===== config.mk =====
export PLATFORM = asap7
export DESIGN_NAME = alu_seq_top
export DESIGN_NICKNAME = d
export VERILOG_FILES = /design/src/rtl/alu_seq_top.sv
export SDC_FILE = /design/constraint.sdc
export NUM_CORES = 1
export LEC_CHECK = 0
export BUFFER_PORTS_ARGS = -buffer_cell BUFx2_ASAP7_75t_R
export CAP_MARGIN = 10
export CORE_AREA = 1.5 1.5 14 11.1
export CORNER = BC
export DETAILED_ROUTE_END_ITERATION = 8
export DIE_AREA = 0 0 15.5 12.6
export GPL_TIMING_DRIVEN = 0
export PLACE_DENSITY = 0.68
export REMOVE_ABC_BUFFERS = 1
export SKIP_CTS_REPAIR_TIMING = 1
export SYNTH_ARGS = -nofsm -noshare
export SYNTH_HDL_FRONTEND = slang
export SYNTH_SLANG_ARGS = --single-unit
export TNS_END_PERCENT = 5

===== constraint.sdc =====
# times in ps, capacitances in fF
create_clock -name clock -period 262 [get_ports clock]
set_input_delay 26.2 -clock clock [delete_from_list [all_inputs] [get_ports clock]]
set_output_delay 26.2 -clock clock [all_outputs]
set_load 5 [all_outputs]

===== src/rtl/alu_seq_top.sv =====
//-----------------------------------------------------------------------------
// alu_seq_top
//
// Board-facing top of the ALU lab design. Operands A and B and the opcode
// are loaded from the switch bank through edge-detected push-buttons.
// Execution is sequenced by a small state machine:
//   - logic/arithmetic ops finish in one cycle;
//   - shifts run bit-serially, one bit per cycle.
// The result is registered onto the LEDs together with busy/valid status.
//
// Optional feature macro: ALU_FLAGS_EN
//   defined   -> o_flags = {N, Z, C, V} registered alongside o_led
//   undefined -> o_flags tied to 4'b0000, no flag logic built
//
// Ports
//   clock    : system clock, all state on rising edge
//   i_reset  : asynchronous, active-low reset
//   i_sw     : switch bank (operand data, opcode in low NB_OP bits)
//   i_btn    : raw push-buttons, already synchronous to clock
//              bit0 load A, bit1 load B, bit2 load opcode + execute
//   o_led    : registered result
//   o_busy   : execution in progress, presses are ignored
//   o_valid  : one-cycle pulse when o_led / o_err were updated
//   o_err    : last executed opcode unsupported (held until next execute)
//   o_flags  : {N, Z, C, V}
//-----------------------------------------------------------------------------
`timescale 1ns/1ps

module alu_seq_top #(
    parameter int NB_DATA = 8,
    parameter int NB_OP   = 6,
    parameter int NB_BTN  = 3,
    parameter int NB_CNT  = $clog2(NB_DATA) + 1
) (
    input  logic               clock,
    input  logic               i_reset,
    input  logic [NB_DATA-1:0] i_sw,
    input  logic [NB_BTN-1:0]  i_btn,
    output logic [NB_DATA-1:0] o_led,
    output logic               o_busy,
    output logic               o_valid,
    output logic               o_err,
    output logic [3:0]         o_flags
);

    localparam int MSB = NB_DATA - 1;

    // FSM state encoding
    localparam logic [1:0] ST_IDLE  = 2'd0;
    localparam logic [1:0] ST_SHIFT = 2'd1;
    localparam logic [1:0] ST_EXEC  = 2'd2;

    // Opcode map
    localparam logic [NB_OP-1:0] OP_ADD = NB_OP'(6'b100000);
    localparam logic [NB_OP-1:0] OP_SUB = NB_OP'(6'b100010);
    localparam logic [NB_OP-1:0] OP_AND = NB_OP'(6'b100100);
    localparam logic [NB_OP-1:0] OP_OR  = NB_OP'(6'b100101);
    localparam logic [NB_OP-1:0] OP_XOR = NB_OP'(6'b100110);
    localparam logic [NB_OP-1:0] OP_NOR = NB_OP'(6'b100111);
    localparam logic [NB_OP-1:0] OP_SRL = NB_OP'(6'b000010);
    localparam logic [NB_OP-1:0] OP_SRA = NB_OP'(6'b000011);

    localparam logic [NB_CNT-1:0]  CNT_ZERO  = {NB_CNT{1'b0}};
    localparam logic [NB_CNT-1:0]  CNT_ONE   = NB_CNT'(1'b1);
    localparam logic [NB_CNT-1:0]  CNT_MAX   = NB_CNT'(NB_DATA);
    localparam logic [NB_DATA-1:0] DATA_ZERO = {NB_DATA{1'b0}};
    localparam logic [NB_DATA-1:0] DATA_MAX  = NB_DATA'(NB_DATA);

    //-------------------------------------------------------------------------
    // Helper functions
    //-------------------------------------------------------------------------
    function automatic logic is_shift_op(input logic [NB_OP-1:0] op);
        return (op == OP_SRL) || (op == OP_SRA);
    endfunction

    function automatic logic is_valid_op(input logic [NB_OP-1:0] op);
        logic ok;
        case (op)
            OP_ADD, OP_SUB, OP_AND, OP_OR,
            OP_XOR, OP_NOR, OP_SRL, OP_SRA: ok = 1'b1;
            default:                        ok = 1'b0;
        endcase
        return ok;
    endfunction

    // Shift distance saturates at the data width: larger B gives the same
    // all-fill result as a full-width shift.
    function automatic logic [NB_CNT-1:0] shift_amount(input logic [NB_DATA-1:0] b);
        logic [NB_CNT-1:0] k;
        if (b > DATA_MAX) begin
            k = CNT_MAX;
        end else begin
            k = NB_CNT'(b);
        end
        return k;
    endfunction

    //-------------------------------------------------------------------------
    // Declarations
    //-------------------------------------------------------------------------
    logic [1:0]         state_r,  state_nxt_s;
    logic [NB_DATA-1:0] a_r,      a_nxt_s;
    logic [NB_DATA-1:0] b_r,      b_nxt_s;
    logic [NB_OP-1:0]   op_r,     op_nxt_s;
    logic [NB_DATA-1:0] work_r,   work_nxt_s;
    logic [NB_CNT-1:0]  cnt_r,    cnt_nxt_s;
    logic [NB_BTN-1:0]  btn_q_r;
    logic [NB_BTN-1:0]  press_s;
    logic [NB_DATA-1:0] led_r,    led_nxt_s;
    logic               err_r,    err_nxt_s;
    logic               valid_r,  valid_nxt_s;
    logic               busy_r;
    logic               shift_fill_s;
    logic [NB_DATA-1:0] alu_res_s;

    // Rising-edge detect: a held button produces a single press. btn_q_r
    // tracks in every state, so a button held through busy never fires late.
    assign press_s = i_btn & ~btn_q_r;

    // SRA replicates the sign bit; work_r[MSB] still holds A's sign at every step.
    assign shift_fill_s = (op_r == OP_SRA) ? work_r[MSB] : 1'b0;

    // Result selection for the EXEC cycle; shifts take the serial work register.
    always_comb begin
        alu_res_s = led_r;
        case (op_r)
            OP_ADD:         alu_res_s = a_r + b_r;
            OP_SUB:         alu_res_s = a_r - b_r;
            OP_AND:         alu_res_s = a_r & b_r;
            OP_OR:          alu_res_s = a_r | b_r;
            OP_XOR:         alu_res_s = a_r ^ b_r;
            OP_NOR:         alu_res_s = ~(a_r | b_r);
            OP_SRL, OP_SRA: alu_res_s = work_r;
            default:        alu_res_s = led_r;
        endcase
    end

    // Next-state and datapath control for the IDLE / SHIFT / EXEC sequencer.
    always_comb begin
        state_nxt_s = state_r;
        a_nxt_s     = a_r;
        b_nxt_s     = b_r;
        op_nxt_s    = op_r;
        work_nxt_s  = work_r;
        cnt_nxt_s   = cnt_r;
        led_nxt_s   = led_r;
        err_nxt_s   = err_r;
        valid_nxt_s = 1'b0;

        case (state_r)
            ST_IDLE: begin
                if (press_s[0]) begin
                    a_nxt_s = i_sw;
                end else begin
                    a_nxt_s = a_r;
                end
                if (press_s[1]) begin
                    b_nxt_s = i_sw;
                end else begin
                    b_nxt_s = b_r;
                end
                // Execute sees operands loaded in the same cycle.
                if (press_s[2]) begin
                    op_nxt_s   = i_sw[NB_OP-1:0];
                    work_nxt_s = a_nxt_s;
                    cnt_nxt_s  = shift_amount(b_nxt_s);
                    // A zero-distance shift needs no serial steps.
                    if (is_shift_op(op_nxt_s) && (cnt_nxt_s != CNT_ZERO)) begin
                        state_nxt_s = ST_SHIFT;
                    end else begin
                        state_nxt_s = ST_EXEC;
                    end
                end else begin
                    state_nxt_s = ST_IDLE;
                end
            end

            ST_SHIFT: begin
                if (cnt_r != CNT_ZERO) begin
                    work_nxt_s = {shift_fill_s, work_r[MSB:1]};
                    cnt_nxt_s  = cnt_r - CNT_ONE;
                    // Leave straight after the last step so the total latency is k+1.
                    if (cnt_r == CNT_ONE) begin
                        state_nxt_s = ST_EXEC;
                    end else begin
                        state_nxt_s = ST_SHIFT;
                    end
                end else begin
                    state_nxt_s = ST_EXEC;
                end
            end

            ST_EXEC: begin
                valid_nxt_s = 1'b1;
                state_nxt_s = ST_IDLE;
                // Unsupported ops leave the previous result on display.
                if (is_valid_op(op_r)) begin
                    led_nxt_s = alu_res_s;
                    err_nxt_s = 1'b0;
                end else begin
                    led_nxt_s = led_r;
                    err_nxt_s = 1'b1;
                end
            end

            default: begin
                state_nxt_s = ST_IDLE;
            end
        endcase
    end

    // Sequencer, operand and output registers.
    always_ff @(posedge clock or negedge i_reset) begin
        if (!i_reset) begin
            state_r <= ST_IDLE;
            a_r     <= {NB_DATA{1'b0}};
            b_r     <= {NB_DATA{1'b0}};
            op_r    <= {NB_OP{1'b0}};
            work_r  <= {NB_DATA{1'b0}};
            cnt_r   <= {NB_CNT{1'b0}};
            btn_q_r <= {NB_BTN{1'b0}};
            led_r   <= {NB_DATA{1'b0}};
            err_r   <= 1'b0;
            valid_r <= 1'b0;
            busy_r  <= 1'b0;
        end else begin
            state_r <= state_nxt_s;
            a_r     <= a_nxt_s;
            b_r     <= b_nxt_s;
            op_r    <= op_nxt_s;
            work_r  <= work_nxt_s;
            cnt_r   <= cnt_nxt_s;
            btn_q_r <= i_btn;
            led_r   <= led_nxt_s;
            err_r   <= err_nxt_s;
            valid_r <= valid_nxt_s;
            busy_r  <= (state_nxt_s != ST_IDLE);
        end
    end

    assign o_led   = led_r;
    assign o_err   = err_r;
    assign o_valid = valid_r;
    assign o_busy  = busy_r;

`ifdef ALU_FLAGS_EN
    //-------------------------------------------------------------------------
    // Status flags {N, Z, C, V}
    //-------------------------------------------------------------------------
    logic               shc_r;
    logic [3:0]         flags_r, flags_nxt_s;
    logic [NB_DATA:0]   add_full_s, sub_full_s;
    logic               flag_c_s, flag_v_s;
    logic               exec_start_s, shift_step_s, commit_s;

    assign exec_start_s = (state_r == ST_IDLE)  && press_s[2];
    assign shift_step_s = (state_r == ST_SHIFT) && (cnt_r != CNT_ZERO);
    assign commit_s     = (state_r == ST_EXEC)  && is_valid_op(op_r);

    // Carry and overflow from extended-width add/sub; SUB carry is no-borrow.
    always_comb begin
        add_full_s = {1'b0, a_r} + {1'b0, b_r};
        sub_full_s = {1'b0, a_r} + {1'b0, ~b_r} + {{NB_DATA{1'b0}}, 1'b1};
        case (op_r)
            OP_ADD: begin
                flag_c_s = add_full_s[NB_DATA];
                flag_v_s = (a_r[MSB] == b_r[MSB]) && (add_full_s[MSB] != a_r[MSB]);
            end
            OP_SUB: begin
                flag_c_s = sub_full_s[NB_DATA];
                flag_v_s = (a_r[MSB] != b_r[MSB]) && (sub_full_s[MSB] != a_r[MSB]);
            end
            OP_SRL, OP_SRA: begin
                flag_c_s = shc_r;
                flag_v_s = 1'b0;
            end
            default: begin
                flag_c_s = 1'b0;
                flag_v_s = 1'b0;
            end
        endcase
        flags_nxt_s = {alu_res_s[MSB], (alu_res_s == DATA_ZERO), flag_c_s, flag_v_s};
    end

    // Last bit shifted out; cleared at execute so k = 0 reports C = 0.
    always_ff @(posedge clock or negedge i_reset) begin
        if (!i_reset) begin
            shc_r <= 1'b0;
        end else if (exec_start_s) begin
            shc_r <= 1'b0;
        end else if (shift_step_s) begin
            shc_r <= work_r[0];
        end else begin
            shc_r <= shc_r;
        end
    end

    // Flags register, updated together with o_led.
    always_ff @(posedge clock or negedge i_reset) begin
        if (!i_reset) begin
            flags_r <= 4'b0000;
        end else if (commit_s) begin
            flags_r <= flags_nxt_s;
        end else begin
            flags_r <= flags_r;
        end
    end

    assign o_flags = flags_r;
`else
    assign o_flags = 4'b0000;
`endif

endmodule


# [Word-level counts from Yosys, hierarchy flattened]
# Index checks and enable logic that the tools add are counted.
[totals] reg_bits=50 output_inout_bits=15 elab_cells=75
[classes] add_sub_neg=3 n_lt_le_gt_ge=1 eq_ne=16 n_mux=23 bitwise_logic=6 reduce_logical=14
[ops] operator="one-hot mux 8 bit (7 select lines)" count=1
[ops] operator="two-way mux 8 bit" count=5
[ops] operator="equality test 6 bit, second input constant" count=6
[ops] operator="equality test 6 x 2 -> 1 bit, second input constant" count=4
[ops] operator="two-way mux 4 bit" count=5
[ops] operator="one-hot mux 8 bit (2 select lines)" count=1
[ops] operator="adder 8 bit" count=1
[ops] operator="bitwise AND 8 bit" count=1
[ops] operator="> comparator 8 x 4 -> 1 bit, second input constant" count=1
[ops] operator="two-way mux 2 bit" count=4
[ops] operator="NOT 8 bit" count=1
[ops] operator="OR 8 bit" count=1
[ops] operator="one-hot mux 4 bit (2 select lines)" count=1
[ops] operator="nonzero test 4 bit" count=2
[ops] operator="OR reduction 8 bit" count=1
[ops] operator="subtractor 8 bit" count=1
[ops] operator="XOR 8 bit" count=1
[ops] operator="nonzero test 7 bit" count=1
[ops] operator="inequality test 2 bit, second input constant" count=3
[ops] operator="AND reduction 3 bit" count=2
[ops] operator="two-way mux 1 bit" count=5
[ops] operator="equality test 4 x 1 -> 1 bit, second input constant" count=1
[ops] operator="one-hot mux 2 bit (2 select lines)" count=1
[ops] operator="AND reduction 4 bit" count=1
[ops] operator="11 further kinds" count=12

# [Logic depth before layout (Yosys ltp)]
# Gate-level depths: netlist (run 1).
[depth] word_depth=14 depth_mapped=11

# [Worst setup path before layout (run 1)]
# OpenSTA, ideal clock, no wires.
[synth_timing] path_type="register to register" startpoint="register op_r[0]" endpoint="register led_r[6] (netlist: o_led[6])" setup_time_ps=5.9 arrival_time_ps=284.7 slack_ps=-28.6 path_stages_with_launch=12 period_less_slack_ps=290.6 path_cell_list="DFFASRHQNx1 > BUFx6f > NAND2x1 > OR5x1 > OA211x2 > FAx1 > INVx1 > MAJx2 > OR2x2 > OA211x2 > OA33x2 > OA211x2"
[synth_via] elab_chain_cells=5 elab_cells_between_ends=15 cone_classes="eq/ne: 8; mux: 3; reduce/logical: 4"
[synth_lines] item="start, declared" line_no="104" text="logic [NB_OP-1:0] op_r, op_nxt_s;"
[synth_lines] item="start signal, assigned" line_no="218" text="op_r <= {NB_OP{1'b0}};"
[synth_lines] item="start signal, assigned" line_no="230" text="op_r <= op_nxt_s;"
[synth_lines] item="equality test 6 x 2 -> 1 bit / equality test 6 bit (equally long branches)" line_no="78, 126"
[synth_lines] item="OR reduction 8 bit" line_no="78" text="case (op)"
[synth_lines] item="two-way mux 1 bit" line_no="78"
[synth_lines] item="two-way mux 1 bit" line_no="150" text="case (state_r)"
[synth_lines] item="AND reduction 3 bit (no source line)"
[synth_lines] item="end signal, assigned" line_no="222" text="led_r <= {NB_DATA{1'b0}};"
[synth_lines] item="end signal, assigned" line_no="234" text="led_r <= led_nxt_s;"
[synth_lines] item="end, declared" line_no="109" text="logic [NB_DATA-1:0] led_r, led_nxt_s;"
# Several ways; a longest one is shown, not always the timed one. The select of a mux whose other input is x is not followed.
# A chain may end at the register's enable or synchronous reset.

# [Worst setup path in the final report (run 1)]
[layout_timing] startpoint="register op_r[3]" endpoint="register led_r[6] (netlist: o_led[6])"
# The elaborated chain is that of the path after synthesis.

==> flow_summary.ini, run 1 <==
[status]
outcome = finished with violations
violations = negative setup slack

[global_routing]
grt_max_degree = 51
gr-total-overflow = 0
track_usage_pct = 6.87
grt_pass1_wl_um = 1770
grt_pass1_vias = 3475

[timing]
period_share_pct = 112
rsz0062_at_grt = yes
min_period_ps = 293
skew_ps = 4.89
worst_pin_slew_ps = 186
max_freq_mhz = 3410
slew_headroom_pct = 42.0
timing.setup.tns_ps = -89.0
maxSlewViolCount = 0
timing.final.ws_setup_ps = -31.3
setup_violations = 5
finalHoldViolations = 0

[routing]
wirelength_um = 1160
first_pass_iters = 4
drc = 0
viasPerCell = 7.24
drt_iter0_markers = 150
vias = 4187
post_drt_wl_per_cell_um = 2.01
antenna_left = 0

[synthesis]
synthDistinctLibCells = 44
ys_seq_area_share_pct = 34.5
synth_top_area_share_pct = 34.5
synth_largest_area_cell = DFFASRHQNx1
ys_warn_count = 1
synth_cells = 425
ys_seq_elements = 50
avgSynthCellArea_um2 = 0.129
synth_area_um2 = 55.0
synthTopCellsByArea = DFFASRHQNx1 (34%), AO21x1 (7.5%), NAND2x1 (4.9%)

[cells_and_area]
drive_gt1_share_pct = 33.5
antenna_cells = 0
final_cell_mix = DFFASRHQNx1 (50), TIEHIx1 (50), AO21x1 (47), INVx1 (45), BUFx2 (37)
fin_nets = 521
post-route-util_pct = 52.7
fin_cells = 578
area_growth_pct = 13.0
fin_area_um2 = 62.1

[job]
maxCapViolCount = 0

[floorplan]
start_util_pct = 46.6
die_area_um2 = 195
die_h_um = 12.6
ios = 28
rows = 35
core-area_um2 = 118
fp.dieW_um = 15.5

[critical_path]
ff2ff_setup_slack_ps = -31
required_ps = 303
cp.arrival_ps = 334
r2r-start = op_r[3]
regToRegEndpoint = o_led[6]
crit_fanout = 5
crit_path_end_kind = register
critPathKind = reg2reg
r2r_cells = 10
startpoint_type = register

[power]
cellPowerDensity_mw_per_mm2 = 19000
leakagePower_nw = 32.8
vdd_drop_max_mv = 4.44

[place]
dp.cells = 538
dp_hpwl_um = 843
placed_cell_area_um2 = 58.4
post-place-ws_ps = -81.8
io_buffers = 23
finalWeightedCongestion = 0.551

[clocking]
cts_tree = done
cts.clk_slew.worst_paths_ps = 25
worstSkewPairLatency_ps = 46
h-tree-depth = 2
numClockSinks = 50
clockBufferDepth = 2
cts_buffers = 5
root_buffer = BUFx4

[hold_path]
whs_path_depth = 3
hp-start = i_btn[2]
hold_class = in2reg
hold_end = btn_q_r[2]
## critical path, cell delays in order (launching register included)
cell and delay, ps:
DFFASRHQNx1 52, NAND2x1 18, OR5x1 38, OA211x2 31, FAx1 21, INVx1 12, MAJx2 23, OR2x2 17
OA211x2 25, OA33x2 25, OA211x2 26
## metrics by stage
step                power [mW]  hold slack [ps]
floorplan                0.897             9.30
global placement         0.980             29.4
detailed placement       0.986             29.7
CTS                       1.15            -21.1
global route              1.22             2.47
finish                    1.18             2.62
## registers in the layout, indices dropped and copies added, names as in the netlist, 2 cells and up
| name | flops |
|---|---|
| a_r | 8 |
| o_led | 8 |
| cnt_r | 4 |
| work_r | 8 |
| op_r | 6 |
| b_r | 8 |
| btn_q_r | 3 |
| state_r | 2 |
## how the worst max path moves through the flow
stage / start / endpoint / slack [ps] / cells after the start
after detailed placement: op_r[0] / o_led[6] / -82 / 9
after CTS: op_r[0] / o_led[6] / -86 / 9
after global routing: op_r[3] / o_led[6] / -36 / 10
final: op_r[3] / o_led[6] / -31 / 10
after global placement: op_r[0] / o_led[6] / -82 / 9
after floorplan: op_r[0] / o_led[6] / -61 / 9
## layer usage
metal	up-vias	GRT usage (%)	wire (um)	part of all wire, %
M7	-	0	0	0
M6	0	0	0	0
M5	0	1.08	12	1.0
M4	16	1.81	126	11
M3	267	12.3	533	46
M2	2313	18.4	490	42
M1	1591	-	-	-
## Yosys cell counts (all sizes together)
cell type  number
AOI22           1
OA22            2
OAI22           3
OA21           25
AO221           5
OA33            2
NOR3            1
AO32            3
XNOR2          11
MAJ             8
XOR2            4
NOR2           22
AO211           2
OAI21           6
AO21           47
OR5             5
AOI211          2
FA              1
TIEHI           1
AND4            6
OR2             8
AOI21           7
AND3           17
OR4             5
OA31            2
BUF            32
OR3            21
AO22            5
OA211          20
TIELO           1
INV            47
AND5            5
NAND2          32
AND2           16
DFFASRHQN      50
## cells by family (layout without fill, tap and decap cells)
group / after synthesis / in the layout / share of synthesized area, %
AND/OR/NAND/NOR: 138 / 138 / 23.5
adder cells (fa/ha/maj): 9 / 9 / 2.28
other: 2 / 54 / 0.159
XOR/XNOR: 15 / 15 / 4.38
buffers and inverters: 79 / 110 / 8.49
AO/OA/AOI/OAI: 132 / 132 / 26.7
flip-flops: 50 / 50 / 34.5
## cell type report
| type | instances | area, um^2 |
|---|---|---|
| Tap cell | 70 | 2.04 |
| Sequential cell | 50 | 19.0 |
| Timing Repair Buffer | 55 | 4.33 |
| Multi-Input combinational cell | 294 | 31.3 |
| Clock buffer | 6 | 0.685 |
| Fill cell | 642 | 55.8 |
| Inverter | 47 | 2.08 |
| Clock inverter | 2 | 0.394 |
| Tie cell | 54 | 2.36 |
## power by group
group          internal (mW)  leakage (nW)  switching (mW)  total (mW)
clock                 0.0691         0.676          0.0994       0.169
combinational          0.309          26.2           0.277       0.586
sequential             0.334          5.88          0.0926       0.427
(Power assumes the default switching activity.)
==> run 2: changes to the inputs <==
--- a/config.mk
+++ b/config.mk
@@ -5,12 +5,13 @@
 export SDC_FILE = /design/constraint.sdc
 export NUM_CORES = 1
 export LEC_CHECK = 0
+export ABC_AREA = 1
 export BUFFER_PORTS_ARGS = -buffer_cell BUFx2_ASAP7_75t_R
 export CAP_MARGIN = 10
-export CORE_AREA = 1.5 1.5 14 11.1
+export CORE_AREA = 1.5 1.5 14.3 11.3
 export CORNER = BC
 export DETAILED_ROUTE_END_ITERATION = 8
-export DIE_AREA = 0 0 15.5 12.6
+export DIE_AREA = 0 0 15.8 12.8
 export GPL_TIMING_DRIVEN = 0
 export PLACE_DENSITY = 0.68
 export REMOVE_ABC_BUFFERS = 1
==> flow_summary.ini, run 2 <==
[place]
io_buffers = 23
dp_hpwl_um = 933
post-place-ws_ps = -77.9
dp.cells = 578
finalWeightedCongestion = 0.550

[synthesis]
synth_largest_area_cell = DFFASRHQNx1
synth_ff_type = DFFASRHQNx1
synth_common_cells = INVx1 (60), AO21x1 (57), DFFASRHQNx1 (50), NOR2x1 (47), NAND2x1 (40)
synth_area_um2 = 57.4
synth_top_area_share_pct = 33.0
avgSynthCellArea_um2 = 0.126
synthTopCellsByArea = DFFASRHQNx1 (33%), AO21x1 (8.7%), NOR2x1 (7.2%)
synth_cells = 455
ys_seq_area_share_pct = 33.0
ys_async_sr_fraction_pct = 100
ys_seq_elements = 50
synthDistinctLibCells = 40
ys_warn_count = 1
synth.most_common_cell = INVx1

[timing]
period_share_pct = 99.6
slew_headroom_pct = 47.7
timing.final.ws_setup_ps = 1.10
rsz0062_at_grt = yes
maxSlewViolCount = 0
skew_ps = 2.92
setup_violations = 0
worst_pin_slew_ps = 167
finalHoldViolations = 0
min_period_ps = 261
max_freq_mhz = 3830

[routing]
top_layer_used = M5
drc = 0
wirelength_um = 1250
drt_iter0_markers = 112
vias = 4349
route.m4.wl_um = 152
post_drt_wl_per_cell_um = 1.99
wl_m3_um = 568
wl_m2_um = 512
viasPerCell = 6.94
first_pass_iters = 4
antenna_left = 0

[clocking]
cts_tree = done
h-tree-depth = 2
worstSkewPairLatency_ps = 44
root_buffer = BUFx4
clockBufferDepth = 2
cts.clk_slew.worst_paths_ps = 22
cts_buffers = 5
numClockSinks = 50

[critical_path]
required_ps = 295
cp.arrival_ps = 294
regToRegEndpoint = o_led[7]
crit_chain = INVx4 -> NAND2x2 -> NOR3x2 -> BUFx6f -> BUFx3 -> NOR3x1 -> OAI21x1 -> NAND2x1 -> INVx1 -> AO21x1 -> AOI21x1 -> OAI21x1 -> AOI21x1
r2r_cells = 13
critPathKind = reg2reg
crit_fanout = 6
cpPeakStageDelay_ps = 62
r2r-start = op_r[1]
crit_path_end_kind = register
crit_path_top_delay_cell = DFFASRHQNx1
ff2ff_setup_slack_ps = 1
startpoint_type = register

[power]
leakagePower_nw = 35.9
vdd_drop_max_mv = 4.16
cellPowerDensity_mw_per_mm2 = 20800

[floorplan]
die_area_um2 = 202
die_h_um = 12.8
rows = 35
fp.dieW_um = 15.8
ios = 28
start_util_pct = 47.7
core-area_um2 = 120

[hold_path]
hp-start = i_btn[1]
hold_class = in2reg
whs_path_depth = 3
hold_end = btn_q_r[1]

[cells_and_area]
antenna_cells = 0
drive_gt1_share_pct = 25.5
final_cell_mix = AO21x1 (57), INVx1 (55), DFFASRHQNx1 (50), TIEHIx1 (50), NOR2x1 (45)
fin_cells = 627
fin_nets = 570
fill_cells = 651
mostFrequentLayoutCell = AO21x1
area_growth_pct = 16.5

[global_routing]
grt_pass1_vias = 3778
grt_max_degree = 51
track_usage_pct = 7.33
gr-total-overflow = 0
grt_pass1_wl_um = 1910

[status]
outcome = finished clean

[job]
maxCapViolCount = 0
run 2: stage by stage:
step           area [um^2]  power, mW  utilization, %  TNS (ps)  hold WS (ps)
4_1_cts               62.6       1.34            52.0      -920         -21.3
5_1_grt               66.9       1.44            55.6     -24.7          2.33
2_1_floorplan         57.9       1.06               -      -376          9.30
6_report              66.9       1.39            55.6         0          2.89
3_3_place_gp          61.7       1.15            51.2      -832          28.4
3_5_place_dp          61.7       1.16            51.2      -874          28.6
run 2: worst max path at each step:
stage               cells past startpoint  startpoint   endpoint  slack [ps]
floorplan                               7  state_r[1]  work_r[0]         -43
global placement                        7  state_r[1]  work_r[5]         -76
detailed placement                      7  state_r[1]  work_r[1]         -78
CTS                                     7  state_r[1]  work_r[5]         -81
global route                           13     op_r[1]   o_led[7]          -7
finish                                 13     op_r[1]   o_led[7]           1
run 2: area by class of cell:
| cell class | instances | area [um^2] | share of cell area [%] |
|---|---|---|---|
| sequential | 50 | 19.0 | 28.3 |
| multi-input combinational | 318 | 34.4 | 51.4 |
| clock buffer | 7 | 0.860 | 1.29 |
| timing repair buffer | 63 | 5.23 | 7.82 |
| clock inverter | 1 | 0.102 | 0.153 |
| tie | 54 | 2.36 | 3.53 |
| inverter | 64 | 2.99 | 4.47 |
| tap | 70 | 2.04 | 3.05 |
run 2: cells by family (layout without fill, tap and decap cells):
group,Yosys count,count (layout),share of synthesized area (%)
and+or+nand+nor,166,167,29.3
AOI/OAI and AO/OA,141,141,26.5
buffers and inverters,86,135,8.17
DFF,50,50,33.0
xor gates and xnor gates,9,9,2.54
other,2,54,0.152
adders and majority gates,1,1,0.355
run 2: critical path, delay by kind of cell (launching register included):
kind | cells | cell delay (ps)
and+or+nand+nor | 4 | 68
buffers and inverters | 4 | 60
DFF | 1 | 62
AOI/OAI and AO/OA | 5 | 56
run 2: power by group:
part	internal, mW	switching, mW
logic	0.333	0.454
registers	0.336	0.0841
clock network	0.0836	0.0988
total	0.753	0.637
run 2: per-layer routing:
| layer | vias up | GRT usage (%) |
|---|---|---|
| M2 | 2405 | 19.5 |
| M3 | 262 | 13.2 |
| M1 | 1666 | - |
| M7 | - | 0 |
| M5 | 0 | 0.911 |
| M4 | 16 | 2.19 |
| M6 | 0 | 0 |
==> run 3: changes to the inputs <==
==> config.mk (replaced) <==
export PLATFORM = asap7
export DESIGN_NAME = alu_seq_top
export DESIGN_NICKNAME = d
export VERILOG_FILES = /design/src/rtl/alu_seq_top.sv
export SDC_FILE = /design/constraint.sdc
export NUM_CORES = 1
export LEC_CHECK = 0
export ABC_AREA = 0
export BUFFER_PORTS_ARGS = -buffer_cell BUFx2_ASAP7_75t_R
export CAP_MARGIN = 10
export CORE_AREA = 1.5 1.5 14 11.1
export CORNER = BC
export DETAILED_ROUTE_END_ITERATION = 8
export DIE_AREA = 0 0 15.5 12.6
export GPL_TIMING_DRIVEN = 0
export PLACE_DENSITY = 0.68
export REMOVE_ABC_BUFFERS = 1
export SKIP_CTS_REPAIR_TIMING = 1
export SYNTH_ARGS = -nofsm -noshare
export SYNTH_HDL_FRONTEND = slang
export SYNTH_SLANG_ARGS = --single-unit
==> flow_summary.ini, run 3 (same netlist as run 1, synthesis figures left out) <==
[global_routing]
grt_pass1_wl_um = 1770
grt_max_degree = 51
gr-total-overflow = 0
track_usage_pct = 6.87
grt_pass1_vias = 3475

[timing]
skew_ps = 5.01
rsz0062_at_grt = yes
timing.setup.tns_ps = -66.5
slew_headroom_pct = 37.3
worst_pin_slew_ps = 201
setup_violations = 5
period_share_pct = 112
timing.final.ws_setup_ps = -30.4
max_freq_mhz = 3420
whs_ps = 0.640
maxSlewViolCount = 0
min_period_ps = 292
finalHoldViolations = 0

[place]
finalWeightedCongestion = 0.551
dp.cells = 538
io_buffers = 23
dp_hpwl_um = 843
post-place-ws_ps = -81.8
placed_cell_area_um2 = 58.4

[critical_path]
crit_path_end_kind = register
r2r_cells = 10
cpPeakStageDelay_ps = 52
crit_top_cell = OA211x2
crit_path_top_delay_cell = DFFASRHQNx1
required_ps = 303
startpoint_type = register
cp.arrival_ps = 334
critPathKind = reg2reg
crit_fanout = 5
crit_chain = NAND2x1 -> OR5x1 -> OA211x2 -> FAx1 -> INVx1 -> MAJx2 -> OR2x2 -> OA211x2 -> OA33x2 -> OA211x2
crit_start = op_r[3]
r2r-start = op_r[3]

[floorplan]
die_area_um2 = 195
ios = 28
start_util_pct = 46.6
die_h_um = 12.6
fp.dieW_um = 15.5
rows = 35
core-area_um2 = 118

[routing]
vias = 4414
wl_m3_um = 559
antenna_left = 0
drt_iter0_markers = 139
first_pass_iters = 3
viasPerCell = 7.36
post_drt_wl_per_cell_um = 2.00
route.m4.wl_um = 127
wirelength_um = 1200
wl_m2_um = 495
drc = 0

[cells_and_area]
fin_area_um2 = 64.3
area_growth_pct = 17.0
fin_nets = 543
antenna_cells = 0
post-route-util_pct = 54.5
fin_cells = 600
final_cell_mix = DFFASRHQNx1 (50), TIEHIx1 (50), AO21x1 (47), INVx1 (45), BUFx2 (37)
fill_cells = 629
drive_gt1_share_pct = 36.4

[power]
cellPowerDensity_mw_per_mm2 = 19000
p_total_mw = 1.22
vdd_drop_max_mv = 4.44
leakagePower_nw = 34.7

[clocking]
cts.clk_slew.worst_paths_ps = 24
cts_tree = done
numClockSinks = 50
clockBufferDepth = 2
h-tree-depth = 2
root_buffer = BUFx4
worstSkewPairLatency_ps = 46
cts_buffers = 5

[hold_path]
hold_class = in2async

[status]
violations = negative setup slack
outcome = finished with violations

[job]
maxCapViolCount = 0
-- run 3: path summary, 6_finish.rpt --
kind	slack [ps]	end
min in group clock	3	btn_q_r[2]
max	-30	o_led[6]
min	0.6	o_led[2]
min reg2reg	39	o_led[0]
max reg2reg	-30	o_led[6]
max in group asynchronous	210	op_r[2]
-- run 3: final cells by class --
cell class              instances  area [um^2]  area share, %
clock buffers                   6        0.685           1.07
multi-input cells             294         31.3           48.7
flip-flops and latches         50         19.0           29.5
tie cells                      54         2.36           3.67
well taps                      70         2.04           3.18
inverters                      47         2.08           3.24
clock inverters                 2        0.394          0.612
repair buffers                 77         6.49           10.1
-- run 3: critical path, delay by kind of cell, from the launching register on --
family | cells | cell delay (ps)
fa+ha+maj | 2 | 43
flops | 1 | 52
simple gates | 3 | 74
buf+inv | 1 | 12
compound gates | 4 | 106
-- run 3: per-layer routing --
layer	GRT usage [%]	part of all wire, %	up-vias
M7	0	0	-
M4	1.81	11	23
M6	0	0	0
M5	1.08	1.3	0
M3	12.3	47	320
M2	18.4	41	2436
M1	-	-	1635
-- run 3: where the power goes --
part	internal, mW	switching (mW)
logic	0.341	0.298
registers	0.334	0.0813
clock network	0.0692	0.100
total	0.745	0.480
